## config.mk

```make
export PLATFORM = asap7
export DESIGN_NAME = dsp_mult_arbiter_flat
export DESIGN_NICKNAME = d
export VERILOG_FILES = /design/src/rtl/dsp_mult_arbiter_if.sv /design/src/rtl/dsp_mult_arbiter.sv /design/src/flat_wrapper.sv
export SDC_FILE = /design/constraint.sdc
export NUM_CORES = 1
export LEC_CHECK = 0
export ABC_AREA = 1
export BUFFER_PORTS_ARGS = -buffer_cell BUFx2_ASAP7_75t_R
export CELL_PAD_IN_SITES_DETAIL_PLACEMENT = 0
export CELL_PAD_IN_SITES_GLOBAL_PLACEMENT = 1
export CORE_MARGIN = 1
export CORE_UTILIZATION = 34
export CORNER = TC
export DETAILED_ROUTE_END_ITERATION = 7
export PLACE_DENSITY = 0.9
export SLEW_MARGIN = 25
export SYNTH_ARGS = -nofsm -noshare
export SYNTH_HDL_FRONTEND = slang
export SYNTH_SLANG_ARGS = --single-unit
```

## constraint.sdc

```tcl
# times in ps, capacitances in fF
create_clock -name clock -period 330 [get_ports clock]
set_input_delay 49.5 -clock clock [delete_from_list [all_inputs] [get_ports clock]]
set_output_delay 49.5 -clock clock [all_outputs]
set_load 10 [all_outputs]
```

## src/rtl/dsp_mult_arbiter_if.sv

```systemverilog
// Requester, result and multiplier-side signals of the shared 16x16 multiplier arbiter.
// The slave modport is the arbiter; the master modport is the requesters plus the attached multiplier.
interface dsp_mult_arbiter_if #(
    parameter int NREQ = 4
);
    localparam int IDW = $clog2(NREQ);

    logic [NREQ-1:0]       req_valid;
    logic [NREQ-1:0]       req_ready;
    logic [NREQ-1:0][15:0] req_a;
    logic [NREQ-1:0][15:0] req_b;
    logic [NREQ-1:0]       res_valid;
    logic [IDW-1:0]        res_id;
    logic [31:0]           res_x;
    logic [15:0]           mult_a;
    logic [15:0]           mult_b;
    logic [31:0]           mult_x;

    modport slave (
        input  req_valid, req_a, req_b, mult_x,
        output req_ready, res_valid, res_id, res_x, mult_a, mult_b
    );

    modport master (
        output req_valid, req_a, req_b, mult_x,
        input  req_ready, res_valid, res_id, res_x, mult_a, mult_b
    );
endinterface

```

## src/rtl/dsp_mult_arbiter.sv

```systemverilog
// Shares one external 16x16 multiplier among NREQ requesters; owner tags ride alongside the product.
// Define MULT_ARB_FIXED_PRI_EN for fixed lowest-index priority instead of round-robin.
module dsp_mult_arbiter #(
    parameter int NREQ         = 4,
    parameter int MULT_LATENCY = 1
) (
    input logic              clock,
    input logic              reset,
    dsp_mult_arbiter_if.slave bus
);
    localparam int IDW    = $clog2(NREQ);
    localparam int STAGES = MULT_LATENCY;

    logic                      gnt_vld;
    logic [IDW-1:0]            gnt_id;
    logic                      hs;
    logic [STAGES:0]           vld_pipe;
    logic [STAGES:0][IDW-1:0]  id_pipe;

`ifdef MULT_ARB_FIXED_PRI_EN
    // Descending scan so the lowest valid index is the last one written.
    always_comb begin
        gnt_vld = 1'b0;
        gnt_id  = '0;
        for (int k = NREQ - 1; k >= 0; k--) begin
            if (bus.req_valid[k]) begin
                gnt_vld = 1'b1;
                gnt_id  = IDW'(k);
            end
        end
    end
`else
    logic [IDW-1:0] last;
    logic [IDW-1:0] rr_idx;

    // Scan offsets NREQ..1 from last; the smallest offset (closest after last) wins.
    always_comb begin
        gnt_vld = 1'b0;
        gnt_id  = '0;
        rr_idx  = '0;
        for (int k = NREQ; k >= 1; k--) begin
            rr_idx = IDW'((int'(last) + k) % NREQ);
            if (bus.req_valid[rr_idx]) begin
                gnt_vld = 1'b1;
                gnt_id  = rr_idx;
            end
        end
    end

    always_ff @(posedge clock) begin
        if (reset)   last <= IDW'(NREQ - 1);
        else if (hs) last <= gnt_id;
    end
`endif

    assign hs            = gnt_vld & ~reset;
    assign bus.req_ready = hs ? (NREQ'(1) << gnt_id) : '0;

    always_ff @(posedge clock) begin
        if (reset) begin
            vld_pipe      <= '0;
            id_pipe       <= '0;
            bus.mult_a    <= '0;
            bus.mult_b    <= '0;
            bus.res_valid <= '0;
            bus.res_id    <= '0;
            bus.res_x     <= '0;
        end else begin
            vld_pipe[0] <= hs;
            id_pipe[0]  <= gnt_id;
            for (int k = 1; k <= STAGES; k++) begin
                vld_pipe[k] <= vld_pipe[k-1];
                id_pipe[k]  <= id_pipe[k-1];
            end
            if (hs) begin
                bus.mult_a <= bus.req_a[gnt_id];
                bus.mult_b <= bus.req_b[gnt_id];
            end
            // Tag at the last stage lines up with the product on mult_x this cycle.
            bus.res_valid <= vld_pipe[STAGES] ? (NREQ'(1) << id_pipe[STAGES]) : '0;
            if (vld_pipe[STAGES]) begin
                bus.res_id <= id_pipe[STAGES];
                bus.res_x  <= bus.mult_x;
            end
        end
    end
endmodule

```

## src/flat_wrapper.sv

```systemverilog
// flat-port wrapper written by rule: the top's interface ports become plain ports
module dsp_mult_arbiter_flat 
#(
    parameter int NREQ         = 4,
    parameter int MULT_LATENCY = 1
)
  (clock, reset, bus_req_valid, bus_req_a, bus_req_b, bus_mult_x, bus_req_ready, bus_res_valid, bus_res_id, bus_res_x, bus_mult_a, bus_mult_b);
  dsp_mult_arbiter_if #(.NREQ(NREQ)) bus_i ();
  input logic clock;
  input logic reset;
  input wire logic [$bits(bus_i.req_valid)-1:0] bus_req_valid;
  input wire logic [$bits(bus_i.req_a)-1:0] bus_req_a;
  input wire logic [$bits(bus_i.req_b)-1:0] bus_req_b;
  input wire logic [$bits(bus_i.mult_x)-1:0] bus_mult_x;
  output wire logic [$bits(bus_i.req_ready)-1:0] bus_req_ready;
  output wire logic [$bits(bus_i.res_valid)-1:0] bus_res_valid;
  output wire logic [$bits(bus_i.res_id)-1:0] bus_res_id;
  output wire logic [$bits(bus_i.res_x)-1:0] bus_res_x;
  output wire logic [$bits(bus_i.mult_a)-1:0] bus_mult_a;
  output wire logic [$bits(bus_i.mult_b)-1:0] bus_mult_b;
  assign bus_i.req_valid = bus_req_valid;
  assign bus_i.req_a = bus_req_a;
  assign bus_i.req_b = bus_req_b;
  assign bus_i.mult_x = bus_mult_x;
  assign bus_req_ready = bus_i.req_ready;
  assign bus_res_valid = bus_i.res_valid;
  assign bus_res_id = bus_i.res_id;
  assign bus_res_x = bus_i.res_x;
  assign bus_mult_a = bus_i.mult_a;
  assign bus_mult_b = bus_i.mult_b;
  dsp_mult_arbiter #(.NREQ(NREQ), .MULT_LATENCY(MULT_LATENCY)) u_core (.clock(clock), .reset(reset), .bus(bus_i));
endmodule
```

# Word level (Yosys, flattened, before mapping)
# Index checks and enable logic that the tools add are counted.
[word_totals]
reg_bits = 78
in_bits = 166
out_inout_bits = 74
elab_cells = 45
[op_classes]
addsub = 4
magnitude_cmp = 5
shifts = 2
muxes = 21
bitwise_logic = 3
reduce_logical = 1
[op_table]
columns = ["operator", "n"]
rows = [
  ["16-bit binary-select mux with 2-bit select", 2],
  ["16-bit 2-to-1 mux", 2],
  ["2-bit by 3-bit less-than comparator with 1-bit output (second input constant)", 5],
  ["1-bit binary-select mux with 2-bit select", 4],
  ["1-bit 2-to-1 mux", 8],
  ["2-bit 2-to-1 mux", 4],
  ["1-bit by 2-bit left shift with 4-bit output (first input constant)", 2],
  ["2-bit by 1-bit adder with 2-bit output (second input constant)", 2],
  ["2-bit adder (second input constant)", 2],
  ["4-bit 2-to-1 mux", 1],
  ["1-bit inverter", 2],
  ["2-bit OR reduction", 1],
  ["1-bit bitwise AND", 1],
]

# Logic depth before layout (Yosys ltp)
# Gate-level depths: netlist (run 1).
[depth]
depth_word = 9
mapped_depth = 14
ltp_nobuf = 11

# Worst setup path before layout (run 1)
# No wires, ideal clock.
[synth_path]
kind = "register to output"
from = "register u_core.last[0]"
to = "output bus_req_ready[0]"
t_arrival_ps = 355.0
required_time_ps = 280.5
slack_ps = -74.5
path_stages_with_launch = 13
path_buffers = 3
path_cell_list = "DFFHQNx1 BUFx4f XOR2x2 OAI21x1 NAND2x2 NAND2x1 AOI21x1 BUFx3 INVx3 NAND2x2 BUFx6f NAND2x1 NOR2x1"
[synth_between]
elab_chain_len = 9
word_cells_on_any_way = 23
classes_between = "4 x add/sub; 1 x shift; 17 x mux; 1 x bitwise"
[synth_lines]
columns = ["item", "line_no", "rtl"]
rows = [
  ["start: declaration", "dsp_mult_arbiter.sv:33", "logic [IDW-1:0] last;"],
  ["start signal: assignment", "dsp_mult_arbiter.sv:51", "if (reset) last <= IDW'(NREQ - 1);"],
  ["start signal: assignment", "dsp_mult_arbiter.sv:52", "else if (hs) last <= gnt_id;"],
  ["2-bit by 1-bit adder with 2-bit output", "dsp_mult_arbiter.sv:42", "rr_idx = IDW'((int'(last) + k) % NREQ);"],
  ["1-bit binary-select mux with 2-bit select", "dsp_mult_arbiter.sv:43", "if (bus.req_valid[rr_idx]) begin"],
  ["1-bit 2-to-1 mux (implied by the code)", "dsp_mult_arbiter.sv:43", ""],
  ["2-bit 2-to-1 mux / 1-bit 2-to-1 mux (equally long branches) (4 in a row)", "dsp_mult_arbiter.sv:43", ""],
  ["1-bit by 2-bit left shift with 4-bit output / 1-bit bitwise AND (equally long branches)", "dsp_mult_arbiter.sv:57, dsp_mult_arbiter.sv:56", ""],
  ["4-bit 2-to-1 mux *", "dsp_mult_arbiter.sv:57", "assign bus.req_ready = hs ? (NREQ'(1) << gnt_id) : '0;"],
  ["end: declaration", "flat_wrapper.sv:15", "output wire logic [$bits(bus_i.req_ready)-1:0] bus_req_ready;"],
]
# Every way passes the cells marked *; elsewhere a longest branch is shown, timed or not. The select of a mux whose other input is x is not followed.

# Final worst setup path (run 1)
[layout_path]
from = "register u_core.last[0]"
to = "output bus_req_ready[1]"
# The elaborated chain is that of the path after synthesis.

==> impl_results.md, run 1 <==
- Final Hold Vio Count: 0
- CP startpoint: u_core.last[0]
- Largest net degree at the start of global routing: 38
- Setup TNS: -1047 ps
- Gr ovfl total: 0
- Routed vias: 6,854
- RSZ-0062 raised after global routing: true
- Hold WS: around 15 ps
- Clock Skew: ~4.8 ps
- H-tree depth: 3
- Worst Setup EP: bus_req_ready[1]
- Most used cell, CP: NAND2x2
- Tightest Hold Check Type: in -> reg
- Share of the synthesized area in the top cell type: between 20% and 30%
- Failing checks: setup timing
- Ant diodes: 0
- First-pass GRT wire length: 3334 um
- # setup viols final: 36
- Max VDD drop: between 10 and 15 mV
- HPWL Detailed: approximately 1600 um
- Die width: 17.28 um
- Final ANT Viol Nets: 0
- Slew Viols, Final: 0
- Avg Cell Area, Syn: approximately 0.11 um^2
- CTS tree: built
- Rows: between 50 and 60
- Worst path max stage delay: approximately 72 ps
- Num CTS Buffers: 9
- Vias in the first global route: 6,708
- Total die area: between 200 and 300 um^2
- IO Pins: 240
- FF-to-FF path depth: 14
- CP Launch Type: flop
- Layout area overhead: 35.03%
- Crit end category: output pin
- Flop-to-flop setup slack: -33 ps
- Area of the multi-input gates: around 46 um^2
- Share of post-route cells with drive strength above 1: about two fifths
- Warnings from Yosys: 1
- Starting Density: roughly a third
- Status: finished, violations left
- Max cap viols: 0
- Critical Path AT: approximately 370 ps
- Routed WL: approximately 2100 um
- Filler cells: approximately 1,200
- Post-synth top cells: INVx1 (176), OAI21x1 (101), DFFHQNx1 (78)
- Crit path kind: reg -> out
- Synth async-reset ratio: 0%
- Count leader, synth: INVx1
- Tcrit/Tclk final: 126.9%
- Core area: 230.2 um^2
- Power Total: ~2.8 mW
- WP data required: between 200 and 300 ps
- PortBufs: roughly 240
- Slowest-stage cell, CP: DFFHQNx1
- Worst path cell trace: BUFx3 > XNOR2x2 > OAI21x1 > NAND2x2 > NAND2x1 > AOI21x1 > INVx4 > NAND2x2 > NOR2x1 > AND2x4 > BUFx12f
- DR vias/cell: between 6 and 7
- First-pass iteration count of the detailed router: 2
- Slew @ Worst Pin: 118.3 ps
- Setup ws final: -88.67 ps
- Die H: 17.28 um
- Post-DR wirelength/cell: 1.936 um
- Final #Nets: between 1,000 and 1,500
- Reg-to-reg startpoint: u_core.last[0]
- Cell accounting for the most synthesized area: DFFHQNx1
- Cells after Synth: 718
- Max Fclk: around 2400 MHz
- Yosys cell types: 23
- Seq. cell area: around 23 um^2
- GPL Wtd Cong: roughly 0.55
- FF+latch count, synth: ~80
- Pwr/cell area: 26,220 mW/mm^2
- Clock Pin Slew Worst Setup and Hold Paths: slightly above 30 ps
- Post-route DRC: 0
- Mapped Nets: just under 900
- GRT Overall Usage: 8.738%
- Slew margin rel.: 63.02%
- Root buffer cell: BUFx4
- Clock tree sinks: roughly 80
- Minimum clock period: approximately 420 ps
- Worst Path Max Fanout: 5
- Insertion delay to the later sink of the worst-skew pair: around 67 ps
- P_leak: a little over 90 nW
- Worst R2R End: u_core.bus.mult_a[7]
- Sequential share of the synthesized area: approximately 29%
- Synth Flop Type: DFFHQNx1
- Post-synthesis cell area: between 70 and 80 um^2
- Initial drt markers: 76
- Largest cells by area after synthesis: DFFHQNx1 (29%), OAI21x1 (15%), AOI21x1 (10%)
- Clock buffer depth: 2
[worst min-delay path by stage]
stage                  startpoint                   end  slack [ps]  cells after the start
4_1_cts             bus_req_a[38]  u_core.bus.mult_a[6]          13                      5
2_1_floorplan   u_core.id_pipe[0]     u_core.id_pipe[2]          49                      1
3_5_place_dp   u_core.vld_pipe[0]    u_core.vld_pipe[1]          49                      1
3_3_place_gp   u_core.vld_pipe[0]    u_core.vld_pipe[1]          49                      1
6_report            bus_req_a[38]  u_core.bus.mult_a[6]          15                      5
5_1_grt            bus_mult_x[16]  u_core.bus.res_x[16]           9                      3
[metrics by stage]
stage | utilization (%) | cells | setup WS, ps | instance area [um^2]
finish | 46.57 | 1098 | -88.67 | 107.2
global placement | 44.16 | 1069 | -27.36 | 101.7
detailed placement | 44.16 | 1069 | -33.49 | 101.7
floorplan | - | 718 | -50.02 | 79.83
global route | 46.57 | 1098 | -103.2 | 107.2
CTS | 46.54 | 1098 | -88.21 | 107.1
[cell type report]
| class | count | area share (%) |
|---|---|---|
| Clock buffer | 11 | 1.455 |
| Sequential cell | 78 | 21.21 |
| Timing Repair Buffer | 301 | 23.74 |
| Multi-Input combinational cell | 413 | 42.52 |
| Clock inverter | 5 | 0.7206 |
| Tap cell | 112 | 3.046 |
| Inverter | 178 | 7.315 |
[metal layers]
metal	global-route usage [%]	share of wire [%]	wire [um]	vias to the layer above
M3	16.54	45	958	419
M4	3.764	11	233	139
M7	0	0	0	-
M6	0	0	0	0
M1	-	-	-	2742
M5	4.164	7.1	150	0
M2	18.57	37	785	3554
[worst max-delay path, delay by kind of cell, from the launching register on]
kind	cells	cell delay, ps
xor gates and xnor gates	1	30
AOI/OAI and AO/OA	2	40
and+or+nand+nor	5	93
DFF	1	72
buffers and inverters	3	63
[sequential cells by signal, summed over array words and instances, names as in the netlist]
register and flops:
u_core.bus.res_valid 4, u_core.bus.mult_b 16, u_core.bus.res_x 32, u_core.vld_pipe 2, u_core.id_pipe 4, u_core.bus.mult_a 16
u_core.bus.res_id 2, u_core.last 2
[repair_timing]
item                                   4_1_cts  5_1_grt
hold buffers                                 1        0
resized for setup                           42        2
pin swaps                                   72        7
gates cloned                                 3        0
endpoints found under the hold margin        1        0
setup buffers                                9        0
setup endpoints to repair                   36       37
[power breakdown]
group / internal (mW) / switching (mW) / total, mW
clock network: 0.103 / 0.120 / 0.223
logic: 0.833 / 1.33 / 2.16
registers: 0.407 / 0.0211 / 0.428
total: 1.34 / 1.47 / 2.81
[kinds of logic (layout without fill, tap and decap cells)]
family / after synthesis / after routing / share of synthesized area [%]
AOI/OAI and AO/OA: 244 / 244 / 34.57
and+or+nand+nor: 167 / 167 / 21.61
buffers and inverters: 227 / 495 / 14.78
xor gates and xnor gates: 2 / 2 / 0.4039
DFF: 78 / 78 / 28.64
[cell usage in the layout, fill, tap and decap left out, types with 2 or more instances in the layout]
cell type and instances:
BUFx10 3, OAI21x1 101, NAND2x2 6, AOI21x1 70, INVx1 176, AND4x1 3
BUFx4 9, NOR3x1 32, AO21x1 3, NOR2x1 43, BUFx2 236, BUFx12f 8
BUFx3 38, AND2x4 4, NOR2x2 2, NAND2x1 68, DFFHQNx1 78, BUFx6f 15
INVx5 3, OA21x2 67, AND2x2 7, BUFx4f 2
No activity file was read; power rests on OpenSTA's default activity.
==> inputs of run 2 (changes only) <==
Clock period 330 ps to 350 ps, I/O delays scaled along.
==> run 2 against run 1 <==
Against the previous run: the run still ends with setup timing unresolved; combinational power shrank 7%; register-to-register slack gained 17 ps; worst setup slack gained 20 ps; total power shrank 7.0%; flip-flop and latch count is the same; non-clock buffer count shrank 2; final area shrank 0.72%.
==> impl_results.md, run 2 (same netlist as run 1, synthesis figures left out) <==
- Status: finished, violations left
- Failing checks: setup timing
- Commonest non-fill, non-tap cells in the layout: BUFx2 (236), INVx1 (176), OAI21x1 (101)
- Initial drt markers: 29 (-62%)
- Routed vias: 6,628 (-3.3%)
- Max VDD drop: 9.411 mV (-13%)
- Slew Viols, Final: 0 (unchanged)
- Slew margin rel.: 69.09% (+6.1 points)
- Worst R2R End: u_core.bus.mult_a[6]
- FF-to-FF path depth: 14 (unchanged)
- Int Pwr: 1.239 mW (-7.7%)
- Max Fclk: 2386 MHz
- Switch Pwr: 1.376 mW (-6.4%)
- Biggest regs: u_core.bus.res_x (32), u_core.bus.mult_a (16), u_core.bus.mult_b (16)
- Clock buffer depth: 2 (unchanged)
- Tcrit/Tclk final: 119.7%
- H-tree depth: 3 (unchanged)
- Gr ovfl total: 0 (unchanged)
- GRT Overall Usage: 8.476% (-0.26 points)
- Delay-heaviest family, CP: simple AND/OR/NAND/NOR gates
- Crit path kind: reg -> out
- Clock tree sinks: 78 (unchanged)
- Vias in the first global route: 6,508 (-3.0%)
- Starting Density: 34.49% (unchanged)
- Setup TNS: -649.9 ps (+397.4 ps)
- Routed WL: 2104 um (-1.0%)
- Insertion delay to the later sink of the worst-skew pair: 65 ps (about the same)
- # setup viols final: 36 (unchanged)
- Critical Path AT: 367 ps (-3 ps)
- Rows: 56 (unchanged)
- Slew @ Worst Pin: 98.91 ps (-19.42 ps)
- Ant diodes: 0 (unchanged)
- Most used cell, CP: NAND2x2
- Dpl cell area: 101.5 um^2 (-0.20%)
- WP buf/inv: 3 (unchanged)
- CP startpoint: u_core.last[0]
- Final #Nets: 1,145 (-0.17%)
- IO Pins: 240 (unchanged)
- Root buffer cell: BUFx4
- Largest net degree at the start of global routing: 38 (unchanged)
- Max FFs per register: 32 (unchanged)
- RSZ-0062 raised after global routing: true
- HPWL Detailed: 1608 um (-2.4%)
- First-pass iteration count of the detailed router: 2 (unchanged)
- WP data required: 298 ps (+17 ps)
- Power Total: 2.615 mW (-7.0%)
- Worst path cell trace: BUFx3 > XNOR2x2 > OAI21x1 > NAND2x2 > NAND2x1 > AOI21x1 > INVx4 > NAND2x2 > NOR2x1 > AND2x4 > BUFx12f
- Final ANT Viol Nets: 0 (unchanged)
- Die H: 17.28 um (unchanged)
- Pwr/cell area: 24,560 mW/mm^2 (-6.3%)
- First-pass GRT wire length: 3229 um (-3.1%)
- Combinational power share: 76.7% (-0.2 points)
- Die width: 17.28 um (unchanged)
- Share of post-route cells with drive strength above 1: 41.26% (-0.22 points)
- GPL Wtd Cong: 0.5251 (-4.2%)
- Max cap viols: 0 (unchanged)
- Flop-to-flop setup slack: -16 ps (+17 ps)
- Setup ws final: -69.11 ps (+19.56 ps)
- Filler cells: 1,216 (-2.2%)
- Total die area: 298.7 um^2 (unchanged)
- DR vias/cell: 6.047 (-3.1%)
- Minimum clock period: around 420 ps
- Clock Pin Slew Worst Setup and Hold Paths: 28 ps (-3 ps)
- Post-DR wirelength/cell: 1.920 um (-0.85%)
- P_leak: 89.86 nW (-1.2%)
- Most common cell after layout, fill and taps aside: BUFx2
- Sw frac: 52.60% (+0.35 points)
- PortBufs: 239 (unchanged)
- Clock Skew: 4.412 ps (-0.3570 ps)
- Final Hold Vio Count: 0 (unchanged)
- Tightest Hold Check Type: in -> reg
- Crit end category: output pin
- Slowest-stage cell, CP: DFFHQNx1
- Worst path max stage delay: 75 ps (+2 ps)
- CTS tree: built
- Hold Path Origin: reset
- CP Launch Type: flop
- Reg power frac: 15.5% (+0.3 points)
- Hold_buf cts: 0 (-1)
- Core area: 230.2 um^2 (unchanged)
- Num CTS Buffers: 9 (unchanged)
- Largest register by flop count: u_core.bus.res_x
- Hold WS: 5.805 ps (-8.838 ps)
- Clock power share: 7.8% (about the same)
- Worst Path Max Fanout: 6 (+1)
- Post-route DRC: 0 (unchanged)
- Reg-to-reg startpoint: u_core.last[0]
- Final Cell Area: 106.5 um^2 (-0.72%)
- Worst Setup EP: bus_req_ready[1]
- Layout area overhead: 34.06%
- WP depth: 11 (unchanged)
==> run 2: cell types whose count changed in the layout (fill, tap and decap cells not counted), moves of 2 or more <==
cell     previous run  this run
AND2x2              7         9
AND2x4              4         2
BUFx10              3         1
NAND2x1            68        70
NAND2x2             6         4
==> run 2: worst min-delay path by stage <==
stage,end,cells past startpoint
after floorplan,u_core.id_pipe[2],1
after global placement,u_core.vld_pipe[1],1
after detailed placement,u_core.vld_pipe[1],1
after CTS,u_core.vld_pipe[1],2
after global routing,u_core.vld_pipe[1],2
final,u_core.vld_pipe[1],2
==> run 2: metrics by stage <==
step | setup slack [ps] | utilization [%] | cells
4_1_cts | -68.60 | 45.92 | 1091
3_5_place_dp | -13.77 | 44.07 | 1068
3_3_place_gp | -8.177 | 44.07 | 1068
6_report | -69.11 | 46.24 | 1096
5_1_grt | -84.87 | 46.24 | 1096
2_1_floorplan | -33.02 | - | 718
==> run 2: area by class of cell <==
cell class              count  area [um^2]  share of cell area (%)
well taps                 112        3.266                   3.068
flip-flops and latches     78        22.74                   21.36
multi-input cells         413        45.42                   42.66
inverters                 178        7.844                   7.368
clock inverters             4       0.6269                  0.5889
clock buffers              12        1.633                   1.534
repair buffers            299        24.93                   23.42
==> run 2: power groups by stage <==
stage	registers [mW]	clock network [mW]	logic (mW)
detailed placement	0.417	0	1.86
global route	0.407	0.217	2.09
global placement	0.416	0	1.85
floorplan	0.413	0	1.56
CTS	0.405	0.208	1.98
finish	0.404	0.204	2.01
==> run 2: repair_timing <==
action | in CTS | in global routing
gates resized for setup | 36 | 5
gates cloned | 1 | 1
setup buffers | 6 | 4
setup endpoints to repair | 36 | 36
pin swaps | 9 | 9
==> run 2: layer usage <==
| layer | up-vias | routed length, um | global-route usage [%] |
|---|---|---|---|
| M7 | - | 0 | 0 |
| M6 | 0 | 0 | 0 |
| M5 | 0 | 158 | 4.218 |
| M4 | 138 | 231 | 3.777 |
| M3 | 397 | 926 | 15.75 |
| M2 | 3355 | 787 | 18.08 |
| M1 | 2738 | - | - |
==> inputs of run 3 (changes only) <==
Settings changed: CAP_MARGIN from default to 20, CORE_UTILIZATION 34 to 37, PLACE_DENSITY 0.9 to 0.93.
Clock period 350 ps to 400 ps, I/O delays scaled along.
==> run 3 against run 2 <==
Against the previous run: the flow still finishes with violations (setup timing); clock power increased by 5%; via count increased by 0.11%; first-iteration DRC count increased by 79%; wire length decreased by 2.9%; non-clock buffer count decreased by 24; die area decreased by 7.2%; utilization increased by 3.1 points; clock skew increased by 0.27 ps; final area decreased by 3.2%; sequential power decreased by 13%; total power decreased by 17%; count of clock-buffer cells in the layout increased by 1.
==> impl_results.md, run 3 (same netlist as run 1, synthesis figures left out) <==
- Slew @ Worst Pin: 164.9 ps (+65.97 ps)
- H-tree depth: 3 (unchanged)
- Layout Cells excl Fill: 1,066 (-2.7%)
- Share of post-route cells with drive strength above 1: 40.00% (-1.3 points)
- Vias in the first global route: 6,347 (-2.5%)
- Total die area: 277.2 um^2 (-7.2%)
- Delay-heaviest family, CP: simple AND/OR/NAND/NOR gates
- Setup TNS: -90.70 ps (+559.2 ps)
- DR vias/cell: 6.224 (+2.9%)
- RSZ-0062 raised after global routing: true
- Clock tree sinks: 78 (unchanged)
- Seq. cell area: 22.74 um^2 (unchanged)
- Tightest Hold Check Type: in -> reg
- WP data required: 340 ps (+43 ps)
- Max VDD drop: 9.858 mV (+4.7%)
- Gr ovfl total: 0 (unchanged)
- Max cap viols: 0 (unchanged)
- Clock Pin Slew Worst Setup and Hold Paths: 27 ps (about the same)
- Pre-CTS setup slack: 16.50 ps (+30.27 ps)
- Routed vias: 6,635 (+0.11%)
- Worst path cell trace: INVx2 > AND2x2 > OAI21x1 > OAI21x1 > AOI21x1 > NAND2x2 > NAND2x2 > NOR2x1 > AND2x2 > BUFx6f
- Placed cell count: 1,040 (-2.6%)
- Commonest non-fill, non-tap cells in the layout: BUFx2 (236), INVx1 (175), OAI21x1 (101)
- DRT M2 WL: 784 um (-0.38%)
- # setup viols final: 4 (-89%)
- Worst Path Max Fanout: 5 (-1)
- Final Cell Area: 103.0 um^2 (-3.2%)
- WP depth: 10 (-1)
- Minimum clock period: approximately 430 ps
- HPWL Detailed: 1581 um (-1.6%)
- Initial drt markers: 52 (+79%)
- Clock Skew: 4.682 ps (+0.2701 ps)
- P_leak: 84.98 nW (-5.4%)
- Core area: 208.6 um^2 (-9.4%)
- CP Launch Type: flop
- Ant diodes: 0 (unchanged)
- Post-DR wirelength/cell: 1.917 um (-0.12%)
- GPL Wtd Cong: 0.5394 (+2.7%)
- Crit end category: output pin
- Worst path max stage delay: 72 ps (-2 ps)
- Die H: 16.65 um (-3.7%)
- Routed M3 length: 868 um (-6.3%)
- CTS tree: built
- Pwr/cell area: 21,050 mW/mm^2 (-14%)
- Tcrit/Tclk final: 107.1%
- Most common cell after layout, fill and taps aside: BUFx2
- Routed WL: 2044 um (-2.9%)
- GRT Overall Usage: 9.009% (+0.53 points)
- Layout area overhead: 29.74%
- Area of the multi-input gates: 45.42 um^2 (unchanged)
- First-pass GRT wire length: 3203 um (-0.81%)
- Crit path kind: reg -> out
- Post-route DRC: 0 (unchanged)
- Slowest-stage cell, CP: DFFHQNx1
- Num CTS Buffers: 9 (unchanged)
- Insertion delay to the later sink of the worst-skew pair: 66 ps (about the same)
- Max FFs per register: 32 (unchanged)
- Final #Nets: 1,121 (-2.1%)
- Critical Path AT: 368 ps (+2 ps)
- FF-to-FF path depth: 11 (-3)
- Max Fclk: around 2300 MHz
- Die width: 16.65 um (-3.7%)
- Setup ws final: -28.33 ps (+40.77 ps)
- Root buffer cell: BUFx4
- Worst hold path cell count: 2 (unchanged)
- IO Pins: 240 (unchanged)
- Starting Density: 38.06% (+3.6 points)
- Power Total: 2.169 mW (-17%)
- Clock buffer depth: 2 (unchanged)
- Rows: 53 (-5.4%)
- Final ANT Viol Nets: 0 (unchanged)
- Final Hold Vio Count: 0 (unchanged)
- Slew margin rel.: 48.48% (-21 points)
- Hold_buf cts: 0 (unchanged)
- Largest net degree at the start of global routing: 39 (+2.6%)
- Biggest regs: u_core.bus.res_x (32), u_core.bus.mult_a (16), u_core.bus.mult_b (16)
- WP buf/inv: 2 (-1)
- Largest register by flop count: u_core.bus.res_x
- WL M4: 237 um (+2.6%)
- Failing checks: setup timing
- First-pass iteration count of the detailed router: 3 (+1)
- PortBufs: 239 (unchanged)
- Filler cells: 1,120 (-7.9%)
- Dpl cell area: 98.95 um^2 (-2.5%)
- Status: finished, violations left
- Slew Viols, Final: 0 (unchanged)
run 3: worst reg2reg max path: cells and delay by family, from the launching register on:
kind	cells	stage delay, ps
compound gates	5	102
simple gates	2	77
buf+inv	4	121
flops	1	72
run 3: worst paths after layout:
kind | slack [ps] | endpoint | from
setup / recovery | -28 | bus_req_ready[1] | u_core.last[0]
hold / removal | 16 | u_core.vld_pipe[1] | reset
setup reg to reg | 14 | u_core.bus.mult_b[1] | u_core.last[0]
hold reg to reg | 46 | u_core.vld_pipe[1] | u_core.vld_pipe[0]
run 3: final cells by class:
| cell class | count | share of cell area [%] |
|---|---|---|
| clock buffer | 13 | 2.236 |
| sequential | 78 | 22.07 |
| multi-input combinational | 413 | 44.08 |
| tap | 106 | 3.000 |
| clock inverter | 3 | 0.2972 |
| timing repair buffer | 275 | 20.70 |
| inverter | 178 | 7.613 |
run 3: power breakdown:
| part | switching (mW) | internal (mW) | total (mW) |
|---|---|---|---|
| Combinational | 1.06 | 0.541 | 1.60 |
| Clock | 0.0932 | 0.122 | 0.215 |
| Sequential | 0.0173 | 0.336 | 0.353 |
run 3: routing by layer:
layer,vias up,GRT usage [%],part of all wire [%]
M2,3386,19.75,38
M1,2690,-,-
M7,-,0,0
M4,131,4.204,12
M3,428,15.94,42
M5,0,4.671,7.5
M6,0,0,0
run 3: metrics by stage:
stage                     hold WS [ps]  util (%)
after floorplan                  48.59         -
final                            15.87     49.39
after global placement           49.04     47.43
after CTS                        12.52     49.25
after detailed placement         49.15     47.43
after global routing             12.25     49.39
run 3: timing repair:
item | in CTS | in global routing
gates resized for setup | 14 | 4
setup endpoints to repair | 4 | 32
pin swaps | 9 | 11
setup buffers | 9 | 2
